<file path="config.mk">
export PLATFORM = ihp-sg13g2
export DESIGN_NAME = mem_access_ctrl
export DESIGN_NICKNAME = d
export VERILOG_FILES = /design/src/rtl/mem_access_ctrl_pkg.sv /design/src/rtl/mem_access_ctrl_sat_counter.sv /design/src/rtl/mem_access_ctrl.sv
export SDC_FILE = /design/constraint.sdc
export NUM_CORES = 1
export LEC_CHECK = 0
export ABC_CLOCK_PERIOD_IN_PS = 2090
export BUFFER_PORTS_ARGS = -buffer_cell sg13g2_buf_4
export CORE_MARGIN = 20
export CORE_UTILIZATION = 44
export DETAILED_ROUTE_END_ITERATION = 6
export GPL_TIMING_DRIVEN = 1
export HOLD_SLACK_MARGIN = 0.15
export PLACE_DENSITY = 0.72
export SYNTH_ARGS = -nofsm -noshare
export SYNTH_HDL_FRONTEND = slang
export SYNTH_HIERARCHICAL = 1
export SYNTH_SLANG_ARGS = --single-unit
</file>
<file path="constraint.sdc">
create_clock -name clk_i -period 2.09 [get_ports clk_i]
set_input_delay 0 -clock clk_i [delete_from_list [all_inputs] [get_ports clk_i]]
set_output_delay 0 -clock clk_i [all_outputs]
set_load 0.1 [all_outputs]
</file>
<file path="src/rtl/mem_access_ctrl_pkg.sv">
// Shared definitions for the MEM-stage data-memory access controller.
//   state_e          : access sequencer states
//   TIMEOUT_DEFAULT  : default max cycles spent waiting in ACCESS
//   STALL_CNT_WIDTH  : default width of the stall-cycle counter
//   TMO_CNT_WIDTH    : width of the timeout counter (covers Timeout up to 255)
package mem_access_ctrl_pkg;

    typedef enum logic [1:0] {
        IDLE   = 2'd0,
        ACCESS = 2'd1,
        DONE   = 2'd2
    } state_e;

    localparam int unsigned TIMEOUT_DEFAULT = 16;
    localparam int unsigned STALL_CNT_WIDTH = 16;
    localparam int unsigned TMO_CNT_WIDTH   = 8;

endpackage

</file>
<file path="src/rtl/mem_access_ctrl_sat_counter.sv">
// Saturating up-counter with synchronous clear.
//   clk_i  : clock
//   rst_i  : asynchronous active-high reset (count -> 0)
//   clr_i  : synchronous clear, wins over inc_i
//   inc_i  : increment by one unless already all-ones
//   cnt_o  : current count
module mem_access_ctrl_sat_counter #(
    parameter int unsigned W = 8
) (
    input  logic         clk_i,
    input  logic         rst_i,
    input  logic         clr_i,
    input  logic         inc_i,
    output logic [W-1:0] cnt_o
);

    logic [W-1:0] cnt_q;
    logic [W-1:0] cnt_d;

    always_comb begin
        cnt_d = cnt_q;
        if (clr_i) begin
            cnt_d = '0;
        end else if (inc_i && (cnt_q != {W{1'b1}})) begin
            cnt_d = cnt_q + {{(W-1){1'b0}}, 1'b1};
        end
    end

    always_ff @(posedge clk_i or posedge rst_i) begin
        if (rst_i) begin
            cnt_q <= '0;
        end else begin
            cnt_q <= cnt_d;
        end
    end

    assign cnt_o = cnt_q;

endmodule

</file>
<file path="src/rtl/mem_access_ctrl.sv">
// MEM-stage data-memory access sequencer.
// Turns the single-cycle load/store intent from EX/MEM into a req/ready
// handshake, freezes the upstream pipeline while the access is in flight,
// and bounds every access with a timeout.
//
// state  | meaning
// IDLE   | no access in flight; a load/store request freezes combinationally
// ACCESS | dmem_req high, waiting for ready or timeout
// DONE   | access finished; frozen instruction moves into MEM/WB
//
// Ports:
//   clk_i, rst_i              : clock, async active-high reset
//   mem_read_en_i/write_en_i  : MEM-stage load / store intent
//   alu_res_i, store_data_i   : address and store operand from EX/MEM
//   dmem_req_o/we_o/addr_o/wdata_o : request to data memory
//   dmem_rdata_i, dmem_ready_i: response from data memory
//   freeze_o                  : hold PC, IF/ID, ID/EX, EX/MEM
//   memwb_en_o                : MEM/WB register enable
//   data_memory_out_o         : load data for MEM/WB
//   access_err_o              : sticky timeout flag
//   stall_cycles_o            : saturating count of frozen cycles
module mem_access_ctrl
    import mem_access_ctrl_pkg::*;
#(
    parameter int unsigned Width         = 32,
    parameter int unsigned Timeout       = TIMEOUT_DEFAULT,
    parameter int unsigned StallCntWidth = STALL_CNT_WIDTH
) (
    input  logic                     clk_i,
    input  logic                     rst_i,
    input  logic                     mem_read_en_i,
    input  logic                     mem_write_en_i,
    input  logic [Width-1:0]         alu_res_i,
    input  logic [Width-1:0]         store_data_i,
    output logic                     dmem_req_o,
    output logic                     dmem_we_o,
    output logic [Width-1:0]         dmem_addr_o,
    output logic [Width-1:0]         dmem_wdata_o,
    input  logic [Width-1:0]         dmem_rdata_i,
    input  logic                     dmem_ready_i,
    output logic                     freeze_o,
    output logic                     memwb_en_o,
    output logic [Width-1:0]         data_memory_out_o,
    output logic                     access_err_o,
    output logic [StallCntWidth-1:0] stall_cycles_o
);

    localparam logic [TMO_CNT_WIDTH-1:0] TMO_LAST = TMO_CNT_WIDTH'(Timeout - 1);

    state_e             state_q, state_d;
    logic               we_q, we_d;
    logic [Width-1:0]   addr_q, addr_d;
    logic [Width-1:0]   wdata_q, wdata_d;
    logic [Width-1:0]   rdata_q, rdata_d;
    logic               err_q, err_d;

    logic                     req_seen;
    logic                     tmo_clr;
    logic                     tmo_inc;
    logic                     tmo_hit;
    logic [TMO_CNT_WIDTH-1:0] tmo_cnt;

    // Gate with rst so freeze drops asynchronously even if EX/MEM still
    // presents a memory instruction during reset.
    assign req_seen = ~rst_i & (mem_read_en_i | mem_write_en_i);

    assign tmo_clr = (state_q == IDLE) & req_seen;
    assign tmo_inc = (state_q == ACCESS) & ~dmem_ready_i;
    assign tmo_hit = tmo_inc & (tmo_cnt == TMO_LAST);

    mem_access_ctrl_sat_counter #(.W(TMO_CNT_WIDTH)) u_tmo_cnt (
        .clk_i (clk_i),
        .rst_i (rst_i),
        .clr_i (tmo_clr),
        .inc_i (tmo_inc),
        .cnt_o (tmo_cnt)
    );

    mem_access_ctrl_sat_counter #(.W(StallCntWidth)) u_stall_cnt (
        .clk_i (clk_i),
        .rst_i (rst_i),
        .clr_i (1'b0),
        .inc_i (freeze_o),
        .cnt_o (stall_cycles_o)
    );

    always_comb begin
        state_d  = state_q;
        we_d     = we_q;
        addr_d   = addr_q;
        wdata_d  = wdata_q;
        rdata_d  = rdata_q;
        err_d    = err_q;
        freeze_o = 1'b0;
        unique case (state_q)
            IDLE: begin
                if (req_seen) begin
                    freeze_o = 1'b1;
                    addr_d   = alu_res_i;
                    wdata_d  = store_data_i;
                    // Write wins when both intents are present.
                    we_d     = mem_write_en_i;
                    state_d  = ACCESS;
                end
            end
            ACCESS: begin
                freeze_o = 1'b1;
                if (dmem_ready_i) begin
                    if (!we_q) rdata_d = dmem_rdata_i;
                    state_d = DONE;
                end else if (tmo_hit) begin
                    err_d = 1'b1;
                    if (!we_q) rdata_d = '0;
                    state_d = DONE;
                end
            end
            DONE: begin
                state_d = IDLE;
            end
            default: begin
                state_d = IDLE;
            end
        endcase
    end

    always_ff @(posedge clk_i or posedge rst_i) begin
        if (rst_i) begin
            state_q <= IDLE;
            we_q    <= 1'b0;
            addr_q  <= '0;
            wdata_q <= '0;
            rdata_q <= '0;
            err_q   <= 1'b0;
        end else begin
            state_q <= state_d;
            we_q    <= we_d;
            addr_q  <= addr_d;
            wdata_q <= wdata_d;
            rdata_q <= rdata_d;
            err_q   <= err_d;
        end
    end

    assign dmem_req_o        = (state_q == ACCESS);
    assign dmem_we_o         = we_q;
    assign dmem_addr_o       = addr_q;
    assign dmem_wdata_o      = wdata_q;
    assign memwb_en_o        = ~freeze_o;
    assign data_memory_out_o = rdata_q;
    assign access_err_o      = err_q;

endmodule

</file>
==> PnR_summary.wiki, run 1 <==
{| class="wikitable"
! Metric !! Value
|-
| Well tap count || 0
|-
| Post-placement setup slack || 0.513 ns
|-
| Launch point of the worst reg-to-reg path || state_q[1]
|-
| Maximum vdd ir drop || 5880 uV
|-
| Worst R2R Setup Slack || 0.31 ns
|-
| Top cells by area, synth || sg13g2_dfrbpq_1 58%, sg13g2_mux2_1 12%, sg13g2_o21ai_1 5.8%, sg13g2_nand4_1 4.1%, sg13g2_nand3_1 3.5%
|-
| Post-route ant nets || 0
|-
| Detailed-route wire length || 30,700 um
|-
| Seq pwr share || 36.6%
|-
| Leading cell type in the layout, fill and taps excluded || sg13g2_buf_4
|-
| Part of the power in combinational logic || 36.8%
|-
| Worst Hold Launch || store_data_i[21]
|-
| Worst-case headroom to the max-slew limit || 88.5%
|-
| Critical path class || flop to flop
|-
| Cell area after technology mapping || 0.0104 mm2
|-
| Maximum level of the CTS H-tree || 5
|-
| Avg Cell Area, Syn || 20.0 um2
|-
| Clock Path Buffers || 3
|-
| Signed area change from the synthesized netlist to the final layout || 64.4%
|-
| Number of cells traversed by the worst register-to-register path || 7
|-
| Core Region || 0.0232 mm2
|-
| Result of the run || complete, but fails checks
|-
| CTS sink count || 124
|-
| Commonest cells after routing, fill and taps aside || 217 x sg13g2_buf_4, 124 x sg13g2_dfrbpq_1, 122 x sg13g2_dlygate4sd3_1
|-
| Count of unique library cells instantiated by Yosys || 32
|-
| Pins Over Slew Limit || 0
|-
| CTS tree || built
|-
| Clock slew at reported path FFs || 0.02 ns
|-
| Iteration count of the initial detailed-routing pass || 5
|-
| Total of warnings raised by yosys || 5
|-
| Total chip power || 12,000 uW
|-
| Detailed Place HPWL || 21,000 um
|-
| Busiest metal layer after global routing || Metal2
|-
| Violated checks || fanout limit
|-
| Post-detailed-route via-to-cell ratio || 6.04
|-
| Port Buffers || 217
|-
| Portion of total power attributed to the clock network || 26.7%
|-
| First-pass GRT wire length || 45,500 um
|-
| Cells after synthesis || 523
|-
| Count of final setup violators || 0
|-
| Setup skew after layout || 0.00910 ns
|-
| Initial standard-cell utilization of the core || 45.0%
|-
| Total negative slack for setup checks || 0 ns
|-
| Fraction of final layout cells with drive strength greater than 1 || 29.3%
|-
| Arrival @ worst endpoint || 2.02 ns
|-
| Kind of start point of the critical path || flop
|-
| Number of buffers created by CTS || 49
|-
| Total Die Area || 0.0377 mm2
|-
| Number of global-route vias before repair || 5,904
|-
| Die outline width || 194 um
|-
| Max Clk Rate || 562 MHz
|-
| Slew at the pin closest to its max-slew limit || 0.289 ns
|-
| Ys flop type || sg13g2_dfrbpq_1
|-
| Worst hold path type || primary input to flop
|-
| Static leakage || 0.584 uW
|-
| Hold Path End || dmem_wdata_o[21]
|-
| Pins over their fanout limit || 1
|-
| Overall via count from detail_route || 5,676
|-
| Maximum number of pins on one net before global-route repair || 20
|-
| Proportion of netlist area held by the largest area contributor || 58.2%
|-
| Initial detailed-routing violation count || 351
|-
| Net switching component of the power || 4290 uW
|-
| Routed len/inst || 32.7 um
|-
| Final cycle utilization of the critical path || 85.2%
|-
| Total routing usage reported by global routing || 10.8%
|-
| Number of top-level design ports || 218
|-
| Endpoints failing hold || 0
|-
| Max-cap viol count || 0
|-
| Metal2 Use GR || 28.1%
|-
| Metal4 track demand over resource || 0.287%
|-
| Number of nets at the end of the flow || 1,039
|-
| Number of synthesized register bits || 124
|-
| Antenna cells || 0
|-
| Resized cells post-CTS || 0
|-
| Power density relative to cell area || 698 mW/mm2
|-
| Metal3 usage in global routing || 16.2%
|-
| Congestion Overflow GR || 0
|-
| Cell depth of the worst hold path || 3
|-
| Seq/Total Area, Yosys || 58.2%
|-
| Worst hold margin || 0.215 ns
|-
| Cell row count || 40
|-
| Net Count, Synth || 624
|-
| Unrepaired setup endpoints after global routing || no
|-
| Initial antenna violation count || 0
|-
| Crit path setup slack, layout || 0.309 ns
|-
| Final worst path period need || 1.78 ns
|-
| Clock latency reported for the late side of the worst-skew pair || 0.36 ns
|-
| Filler Cell Count || 868
|-
| Internal power || 7690 uW
|-
| Switching part of the total || 35.8%
|-
| Library cell used as clock root buffer || sg13g2_buf_8
|-
| Maximum fanout along the worst path || 8
|-
| Type of destination of the critical path || flop
|-
| Biggest area consumer among synthesized cells || sg13g2_dfrbpq_1
|-
| Post-detailed-route DRC marker count || 0
|-
| GPL Wtd Cong || 0.602
|-
| Vert. Die Dim || 194 um
|-
| Endpoint required time on the critical path || 2.33 ns
|-
| Reg-to-reg critical path endpoint || data_memory_out_o[11]
|}
## synthesized netlist by cell type (2+ instances only)
cell	count
sg13g2_nand2_1	9
sg13g2_buf_2	13
sg13g2_or2_1	2
sg13g2_nor4_2	2
sg13g2_dfrbpq_1	124
sg13g2_nand4_1	39
sg13g2_nor4_1	2
sg13g2_nor2b_1	37
sg13g2_nor3_1	21
sg13g2_a21oi_1	19
sg13g2_buf_8	4
sg13g2_nand3_1	40
sg13g2_mux2_1	67
sg13g2_a221oi_1	2
sg13g2_buf_4	5
sg13g2_and3_1	4
sg13g2_inv_1	16
sg13g2_o21ai_1	67
sg13g2_and4_1	5
sg13g2_nor2_1	16
sg13g2_buf_1	18
## registers in the layout (all words and copies together), names as in the netlist
register and flops:
u_tmo_cnt/cnt_o 8, u_stall_cnt/cnt_o 16, state_q 2, dmem_wdata_o 32
dmem_addr_o 32, dmem_we_o 1, data_memory_out_o 32, access_err_o 1
## worst max-delay path, cell delays in order (launching register included)
cell and delay, ns:
sg13g2_dfrbpq_1 0.18, sg13g2_nand2b_1 0.18, sg13g2_inv_2 0.14, sg13g2_buf_1 0.19, sg13g2_nand4_1 0.15, sg13g2_dlygate4sd3_1 0.42, sg13g2_nand3_1 0.04, sg13g2_dlygate4sd3_1 0.37
## metal layers
layer,up-vias,routed length [um]
Metal1,2817,-
Metal2,2721,16700
Metal3,138,13200
Metal4,0,903
Metal5,-,0
## final cells by class
type / instances / area [um2] / share of cell area [%]
multi-input cells: 341 / 3850 / 22.4
clock buffers: 49 / 1500 / 8.76
tie cells: 1 / 7.26 / 0.0423
clock inverters: 4 / 21.8 / 0.127
inverters: 17 / 94.3 / 0.549
flip-flops and latches: 124 / 6070 / 35.4
repair buffers: 404 / 5620 / 32.7
## what timing repair did
action,CTS,global route
setup buffers,0,0
hold buffers,122,0
endpoints found under the hold margin,134,0
## cell families after synthesis
kind of cell / count (synthesis) / synth area share, %
AO/OA/AOI/OAI: 89 / 7.87
XOR/XNOR: 1 / 0.139
flip-flops: 124 / 58.2
other: 1 / 0.0695
buffers and inverters: 57 / 4.88
multiplexers: 67 / 11.6
AND/OR/NAND/NOR: 184 / 17.2
## power by group through the flow
stage | sequential, uW | combinational [uW] | clock (uW)
6_report | 4380 | 4400 | 3190
5_1_grt | 4440 | 4550 | 3330
4_1_cts | 4360 | 4370 | 3190
3_5_place_dp | 4370 | 4160 | 0
3_3_place_gp | 4350 | 4120 | 0
2_1_floorplan | 6490 | 834 | 0
## how the worst max path moves through the flow
stage | from | end | slack (ns)
after global routing | state_q[1] | data_memory_out_o[11] | 0.19
after floorplan | rst_i | access_err_o | 0.16
after global placement | state_q[0] | dmem_wdata_o[27] | 0.55
after detailed placement | state_q[0] | dmem_wdata_o[27] | 0.51
final | state_q[1] | data_memory_out_o[11] | 0.31
after CTS | state_q[1] | data_memory_out_o[12] | 0.34
## stage by stage
| step | area [um2] | utilization (%) | instances |
|---|---|---|---|
| after global placement | 13700 | 58.8 | 765 |
| after floorplan | 10400 | - | 523 |
| after global routing | 17200 | 73.9 | 940 |
| after detailed placement | 13700 | 58.8 | 765 |
| final | 17200 | 73.9 | 940 |
| after CTS | 17200 | 73.9 | 940 |
Power figures use the tool's default switching activity.
==> inputs of run 2 (changes only) <==
--- a/config.mk
+++ b/config.mk
@@ -19 +19,2 @@
 export SYNTH_SLANG_ARGS = --single-unit
+export TNS_END_PERCENT = 10
==> constraint.sdc (replaced) <==
create_clock -name clk_i -period 2.09 [get_ports clk_i]
set_input_delay 0.209 -clock clk_i [delete_from_list [all_inputs] [get_ports clk_i]]
set_output_delay 0.209 -clock clk_i [all_outputs]
set_load 0.1 [all_outputs]
==> run 2 against run 1 <==
Against the previous run:
- the run still ends with fanout limit unresolved
- clock skew fell by 0.0011 ns
- die area did not move
- hold slack got worse by 0.040 ns
- sequential power barely moved
- non-clock buffer count fell by 21
- register-to-register slack improved by 0.32 ns
- power fell by 0.69%
- largest cell class unchanged
- highest routed layer is now Metal5
==> PnR_summary.wiki, run 2 (synthesis results as in run 1) <==
{| class="wikitable"
! Metric !! Value
|-
| Endpoint required time on the critical path || 1.88 ns (-0.45 ns)
|-
| Clock latency reported for the late side of the worst-skew pair || 0.37 ns (about the same)
|-
| Maximum vdd ir drop || 10,400 uV (+78%)
|-
| Detailed Place HPWL || 21,000 um (+0.18%)
|-
| CTS sink count || 124 (unchanged)
|-
| GPL Wtd Cong || 0.596 (-1.0%)
|-
| Worst hold margin || 0.175 ns (-0.0398 ns)
|-
| Maximum fanout along the worst path || 8 (unchanged)
|-
| Launch point of the worst reg-to-reg path || state_q[0]
|-
| Fraction of final layout cells with drive strength greater than 1 || 30.1% (+0.89 points)
|-
| Layout Utilization || 72.4% (-1.5 points)
|-
| Violated checks || fanout limit
|-
| Metal3 usage in global routing || 16.0% (-0.21 points)
|-
| Critical path class || primary input to output pin
|-
| Reg-to-reg critical path endpoint || u_stall_cnt/cnt_o[14]
|-
| Number of nets at the end of the flow || 1,018 (-2.0%)
|-
| Post-detailed-route via-to-cell ratio || 6.12 (+1.4%)
|-
| Commonest cells after routing, fill and taps aside || 217 x sg13g2_buf_4, 124 x sg13g2_dfrbpq_1, 99 x sg13g2_dlygate4sd3_1
|-
| Number of cells traversed by the worst register-to-register path || 7 (unchanged)
|-
| Endpoints failing hold || 0 (unchanged)
|-
| Power density relative to cell area || 707 mW/mm2 (+1.4%)
|-
| Resized cells post-CTS || 0 (unchanged)
|-
| Clock Path Buffers || 3 (unchanged)
|-
| Setup skew after layout || 0.00801 ns (-0.00109 ns)
|-
| Filler Cell Count || 880 (+1.4%)
|-
| Cell depth of the worst hold path || 4 (+1)
|-
| Number of global-route vias before repair || 5,834 (-1.2%)
|-
| Cell row count || 40 (unchanged)
|-
| Worst hold path type || primary input to flop
|-
| Antenna cells || 0 (unchanged)
|-
| Congestion Overflow GR || 0 (unchanged)
|-
| Initial standard-cell utilization of the core || 45.0% (unchanged)
|-
| Maximum level of the CTS H-tree || 5 (unchanged)
|-
| Total Die Area || 0.0377 mm2 (unchanged)
|-
| Library cell used as clock root buffer || sg13g2_buf_8
|-
| Die outline width || 194 um (unchanged)
|-
| Max Clk Rate || 568 MHz (+1.2%)
|-
| Iteration count of the initial detailed-routing pass || 4 (-1)
|-
| First-pass GRT wire length || 44,900 um (-1.2%)
|-
| Leading cell type in the layout, fill and taps excluded || sg13g2_buf_4
|-
| Number of buffers created by CTS || 49 (unchanged)
|-
| Max-cap viol count || 0 (unchanged)
|-
| Total setup buffers inserted after CTS || 0 (unchanged)
|-
| Port Buffers || 217 (unchanged)
|-
| Initial detailed-routing violation count || 364 (+3.7%)
|-
| Result of the run || complete, but fails checks
|-
| Clock slew at reported path FFs || 0.02 ns (about the same)
|-
| Final worst path period need || 1.76 ns (-0.0216 ns)
|-
| Post-route ant nets || 0 (unchanged)
|-
| Signed area change from the synthesized netlist to the final layout || 61.0%
|-
| Total routing usage reported by global routing || 10.7% (-0.11 points)
|-
| Detailed-route wire length || 30,500 um (-0.65%)
|-
| Worst Hold Launch || dmem_ready_i
|-
| Core Region || 0.0232 mm2 (unchanged)
|-
| Slew at the pin closest to its max-slew limit || 0.464 ns (+0.175 ns)
|-
| Worst R2R Setup Slack || 0.63 ns (+0.32 ns)
|-
| Hold-fix buffer count after cts || 99 (-19%)
|-
| Initial antenna violation count || 0 (unchanged)
|-
| CTS tree || built
|-
| Total negative slack for setup checks || 0 ns (unchanged)
|-
| Post-detailed-route DRC marker count || 0 (unchanged)
|-
| Number of top-level design ports || 218 (unchanged)
|-
| Count of final setup violators || 0 (unchanged)
|-
| Kind of start point of the critical path || primary input
|-
| Busiest metal layer after global routing || Metal2
|-
| Overall via count from detail_route || 5,625 (-0.90%)
|-
| Pins over their fanout limit || 1 (unchanged)
|-
| Hold Path End || u_tmo_cnt/cnt_o[0]
|-
| Unrepaired setup endpoints after global routing || no
|-
| Metal2 Use GR || 27.9% (-0.18 points)
|-
| Arrival @ worst endpoint || 1.55 ns (-0.47 ns)
|-
| Static leakage || 0.601 uW (+2.8%)
|-
| Routed len/inst || 33.2 um (+1.6%)
|-
| Vert. Die Dim || 194 um (unchanged)
|-
| Pins Over Slew Limit || 0 (unchanged)
|-
| Metal4 track demand over resource || 0.239% (-0.048 points)
|-
| Final cycle utilization of the critical path || 84.2% (-1.0 points)
|-
| Well tap count || 0 (unchanged)
|-
| Maximum number of pins on one net before global-route repair || 20 (unchanged)
|-
| Type of destination of the critical path || output pin
|-
| Worst-case headroom to the max-slew limit || 81.5% (-7.0 points)
|}
run 2: cell types whose count changed in the layout (fill, tap and decap cells not counted):
cell / delta
sg13g2_inv_2: +1
sg13g2_buf_2: +1
sg13g2_inv_1: -1
sg13g2_dlygate4sd3_1: -23
sg13g2_buf_1: +1
run 2: worst max-delay path: stages:
cell and delay, ns:
sg13g2_dlygate4sd3_1 0.37, sg13g2_buf_4 0.08, sg13g2_nor2_1 0.05, sg13g2_nand2b_2 0.12, sg13g2_buf_1 0.21, sg13g2_inv_1 0.16, sg13g2_nor2_1 0.13, sg13g2_buf_4 0.20
run 2: worst max-delay path by stage:
stage,startpoint,cells after the start,end
6_report,mem_write_en_i,8,memwb_en_o
4_1_cts,mem_write_en_i,8,memwb_en_o
5_1_grt,mem_write_en_i,8,memwb_en_o
3_5_place_dp,rst_i,8,u_stall_cnt/cnt_o[14]
2_1_floorplan,rst_i,10,u_stall_cnt/cnt_o[9]
3_3_place_gp,rst_i,8,u_stall_cnt/cnt_o[14]
run 2: per-stage QoR:
| step | worst slack (ns) | cells | area (um2) | power [uW] |
|---|---|---|---|---|
| after floorplan | 0.210 | 523 | 10400 | 7310 |
| after global placement | 0.615 | 767 | 13700 | 8480 |
| after detailed placement | 0.546 | 767 | 13700 | 8530 |
| after CTS | 0.313 | 919 | 16800 | 11800 |
| after global routing | 0.213 | 919 | 16800 | 12200 |
| final | 0.331 | 919 | 16800 | 11900 |
run 2: area by class of cell:
cell class | count | area, um2 | area share (%)
clock buffers | 49 | 1500 | 8.94
flip-flops and latches | 124 | 6070 | 36.1
tie cells | 1 | 7.26 | 0.0432
clock inverters | 4 | 21.8 | 0.129
repair buffers | 383 | 5260 | 31.3
multi-input cells | 341 | 3850 | 22.9
inverters | 17 | 96.2 | 0.572
run 2: layer usage:
metal / part of all wire (%) / up-vias / wire (um)
Metal5: 0.016 / - / 5
Metal4: 2.8 / 4 / 856
Metal3: 43 / 151 / 13000
Metal2: 54 / 2688 / 16600
Metal1: - / 2782 / -
run 2: where the power goes:
part	total, uW	internal [uW]	switching [uW]
combinational	4320	1310	3010
clock	3200	2270	926
sequential	4380	4050	338
total	11900	7620	4280
==> inputs of run 3 (changes only) <==
ABC_CLOCK_PERIOD_IN_PS = 1400   (was 2090)
PLACE_DENSITY = 0.75   (was 0.72)
clock period = 1.4 ns   (was 2.09 ns; I/O delays follow)
==> run 3 against run 2 <==
Against the previous run:
- the flow still finishes with violations (fanout limit)
- register-to-register slack worse by 0.56 ns
- non-clock buffer count increased by 25
- clock-buffer cell count stayed put
- first-iteration DRC count shrank 3.3%
- sequential power increased by 49%
- routed wire length increased by 1.9%
- via count grew 5.1%
==> PnR_summary.wiki, run 3 (synthesis results as in run 1) <==
{| class="wikitable"
! Metric !! Value
|-
| Result of the run || complete, but fails checks
|-
| Violated checks || fanout limit
|-
| Filler Cell Count || 906 (+3.0%)
|-
| Fraction of final layout cells with drive strength greater than 1 || 30.5% (+0.37 points)
|-
| Finished layout cell area || 0.0171 mm2 (+1.5%)
|-
| Worst-case headroom to the max-slew limit || 88.0% (+6.5 points)
|-
| Pins Over Slew Limit || 0 (unchanged)
|-
| Initial antenna violation count || 0 (unchanged)
|-
| Cell chain of the critical path || nor3_2 -> nand2b_2 -> nand2_2 -> nand4_1 -> buf_1 -> buf_1 -> nor3_2 -> and4_1 -> nor3_1
|-
| Antenna cells || 0 (unchanged)
|-
| First-pass GRT wire length || 45,800 um (+1.9%)
|-
| Final worst path period need || 1.33 ns
|-
| Overall via count from detail_route || 5,913 (+5.1%)
|-
| Beginning of the critical path || state_q[1]
|-
| Initial detailed-routing violation count || 352 (-3.3%)
|-
| CTS sink count || 124 (unchanged)
|-
| Commonest cells after routing, fill and taps aside || 215 x sg13g2_buf_4, 124 x sg13g2_dfrbpq_1, 101 x sg13g2_dlygate4sd3_1
|-
| Vert. Die Dim || 194 um (unchanged)
|-
| Total routing usage reported by global routing || 10.9% (+0.21 points)
|-
| Detailed-route wire length || 31,100 um (+1.9%)
|-
| Endpoints failing hold || 0 (unchanged)
|-
| Number of top-level design ports || 218 (unchanged)
|-
| Crit path max-delay cell type || sg13g2_and4_1
|-
| Slew at the pin closest to its max-slew limit || 0.301 ns (-0.163 ns)
|-
| Clock Path Buffers || 3 (unchanged)
|-
| Max Clk Rate || 749 MHz
|-
| Maximum number of pins on one net before global-route repair || 20 (unchanged)
|-
| Initial standard-cell utilization of the core || 45.0% (unchanged)
|-
| Cell row count || 40 (unchanged)
|-
| Number of global-route vias before repair || 5,929 (+1.6%)
|-
| Signed area change from the synthesized netlist to the final layout || 63.4%
|-
| Maximum level of the CTS H-tree || 5 (unchanged)
|-
| Clock latency reported for the late side of the worst-skew pair || 0.37 ns (about the same)
|-
| Setup skew after layout || 0.00688 ns (-0.00113 ns)
|-
| Library cell used as clock root buffer || sg13g2_buf_8
|-
| Post-route ant nets || 0 (unchanged)
|-
| Iteration count of the initial detailed-routing pass || 5 (+1)
|-
| Total Die Area || 0.0377 mm2 (unchanged)
|-
| Static leakage || 0.583 uW (-3.0%)
|-
| Number of buffers created by CTS || 49 (unchanged)
|-
| Endpoint required time on the critical path || 1.64 ns (-0.24 ns)
|-
| Detailed Place HPWL || 21,500 um (+2.4%)
|-
| Number of nets at the end of the flow || 1,043 (+2.5%)
|-
| Max-cap viol count || 0 (unchanged)
|-
| Worst hold path type || primary input to asynchronous set/reset pin
|-
| Total negative slack for setup checks || 0 ns (unchanged)
|-
| Maximum fanout along the worst path || 4 (-4)
|-
| Pins over their fanout limit || 1 (unchanged)
|-
| Type of destination of the critical path || flop
|-
| Kind of start point of the critical path || flop
|-
| Launch point of the worst reg-to-reg path || state_q[1]
|-
| Final cycle utilization of the critical path || 95.3%
|-
| Reg-to-reg critical path endpoint || u_stall_cnt/cnt_o[11]
|-
| Post-detailed-route via-to-cell ratio || 6.26 (+2.3%)
|-
| Congestion Overflow GR || 0 (unchanged)
|-
| Number of cells traversed by the worst register-to-register path || 9 (+2)
|-
| Power density relative to cell area || 1040 mW/mm2 (+48%)
|-
| Arrival @ worst endpoint || 1.58 ns (+0.03 ns)
|-
| Die outline width || 194 um (unchanged)
|-
| Routed len/inst || 32.9 um (-0.83%)
|-
| Well tap count || 0 (unchanged)
|-
| GPL Wtd Cong || 0.548 (-8.0%)
|-
| Max stage delay on crit path || 0.20 ns (-0.17 ns)
|-
| Leading cell type in the layout, fill and taps excluded || sg13g2_buf_4
|-
| Area of combinational cells with multiple inputs || 0.00387 mm2 (+0.42%)
|-
| Clock slew at reported path FFs || 0.02 ns (about the same)
|-
| Layout Utilization || 73.5% (+1.1 points)
|-
| Storage element area || 0.00607 mm2 (unchanged)
|-
| Core Region || 0.0232 mm2 (unchanged)
|-
| Critical path class || flop to flop
|-
| Post-detailed-route DRC marker count || 0 (unchanged)
|-
| Count of final setup violators || 0 (unchanged)
|-
| Area after detailed placement || 0.0138 mm2 (+1.2%)
|-
| Maximum vdd ir drop || 12,900 uV (+24%)
|-
| Worst hold margin || 0.189 ns (+0.0137 ns)
|-
| CTS tree || built
|-
| Port Buffers || 217 (unchanged)
|-
| Worst R2R Setup Slack || 0.07 ns (-0.56 ns)
|-
| Unrepaired setup endpoints after global routing || yes
|}
-- run 3: routing by layer --
metal   GRT usage (%)  vias to the layer above  wire, um
Metal1              -                     2844         -
Metal2           30.5                     2826     17700
Metal3           14.2                      239     11400
Metal4          0.802                        4      1890
Metal5              0                        -        31
-- run 3: final cells by class --
cell class / count / share of cell area [%]
tie cells: 1 / 0.0425
repair buffers: 408 / 32.2
inverters: 17 / 0.585
clock buffers: 49 / 8.81
multi-input cells: 341 / 22.7
flip-flops and latches: 124 / 35.6
clock inverters: 4 / 0.128
-- run 3: repair_timing --
| item | CTS | global route |
|---|---|---|
| setup buffers | 0 | 1 |
| endpoints found under the hold margin | 97 | 0 |
| resized for setup | 3 | 7 |
| hold buffers | 101 | 0 |
| pin swaps | 0 | 5 |
| endpoints found under the setup margin | 2 | 21 |
-- run 3: worst max path at each step --
stage	slack, ns	end
floorplan	-0.47	u_stall_cnt/cnt_o[9]
global placement	0.07	u_stall_cnt/cnt_o[11]
detailed placement	-0.001	u_stall_cnt/cnt_o[11]
CTS	0.02	memwb_en_o
global route	-0.03	data_memory_out_o[6]
finish	0.07	u_stall_cnt/cnt_o[11]
-- run 3: power breakdown --
| part | switching (uW) | internal (uW) |
|---|---|---|
| Sequential | 497 | 6040 |
| Clock | 1390 | 3390 |
| Combinational | 4510 | 2000 |
| Total | 6390 | 11400 |
-- run 3: per-stage QoR --
step,worst slack (ns),power [uW],std cells
after floorplan,-0.470,10900,523
after global placement,0.0705,12700,789
after detailed placement,-0.00136,12800,789
after CTS,0.0217,17700,943
after global routing,-0.0261,18400,944
final,0.0652,17800,944
-- run 3: critical path: cells and delay by family (launching register included) --
kind                   cells  cell delay, ns
buffers and inverters      2            0.20
flip-flops                 1            0.19
AND/OR/NAND/NOR            7            0.85
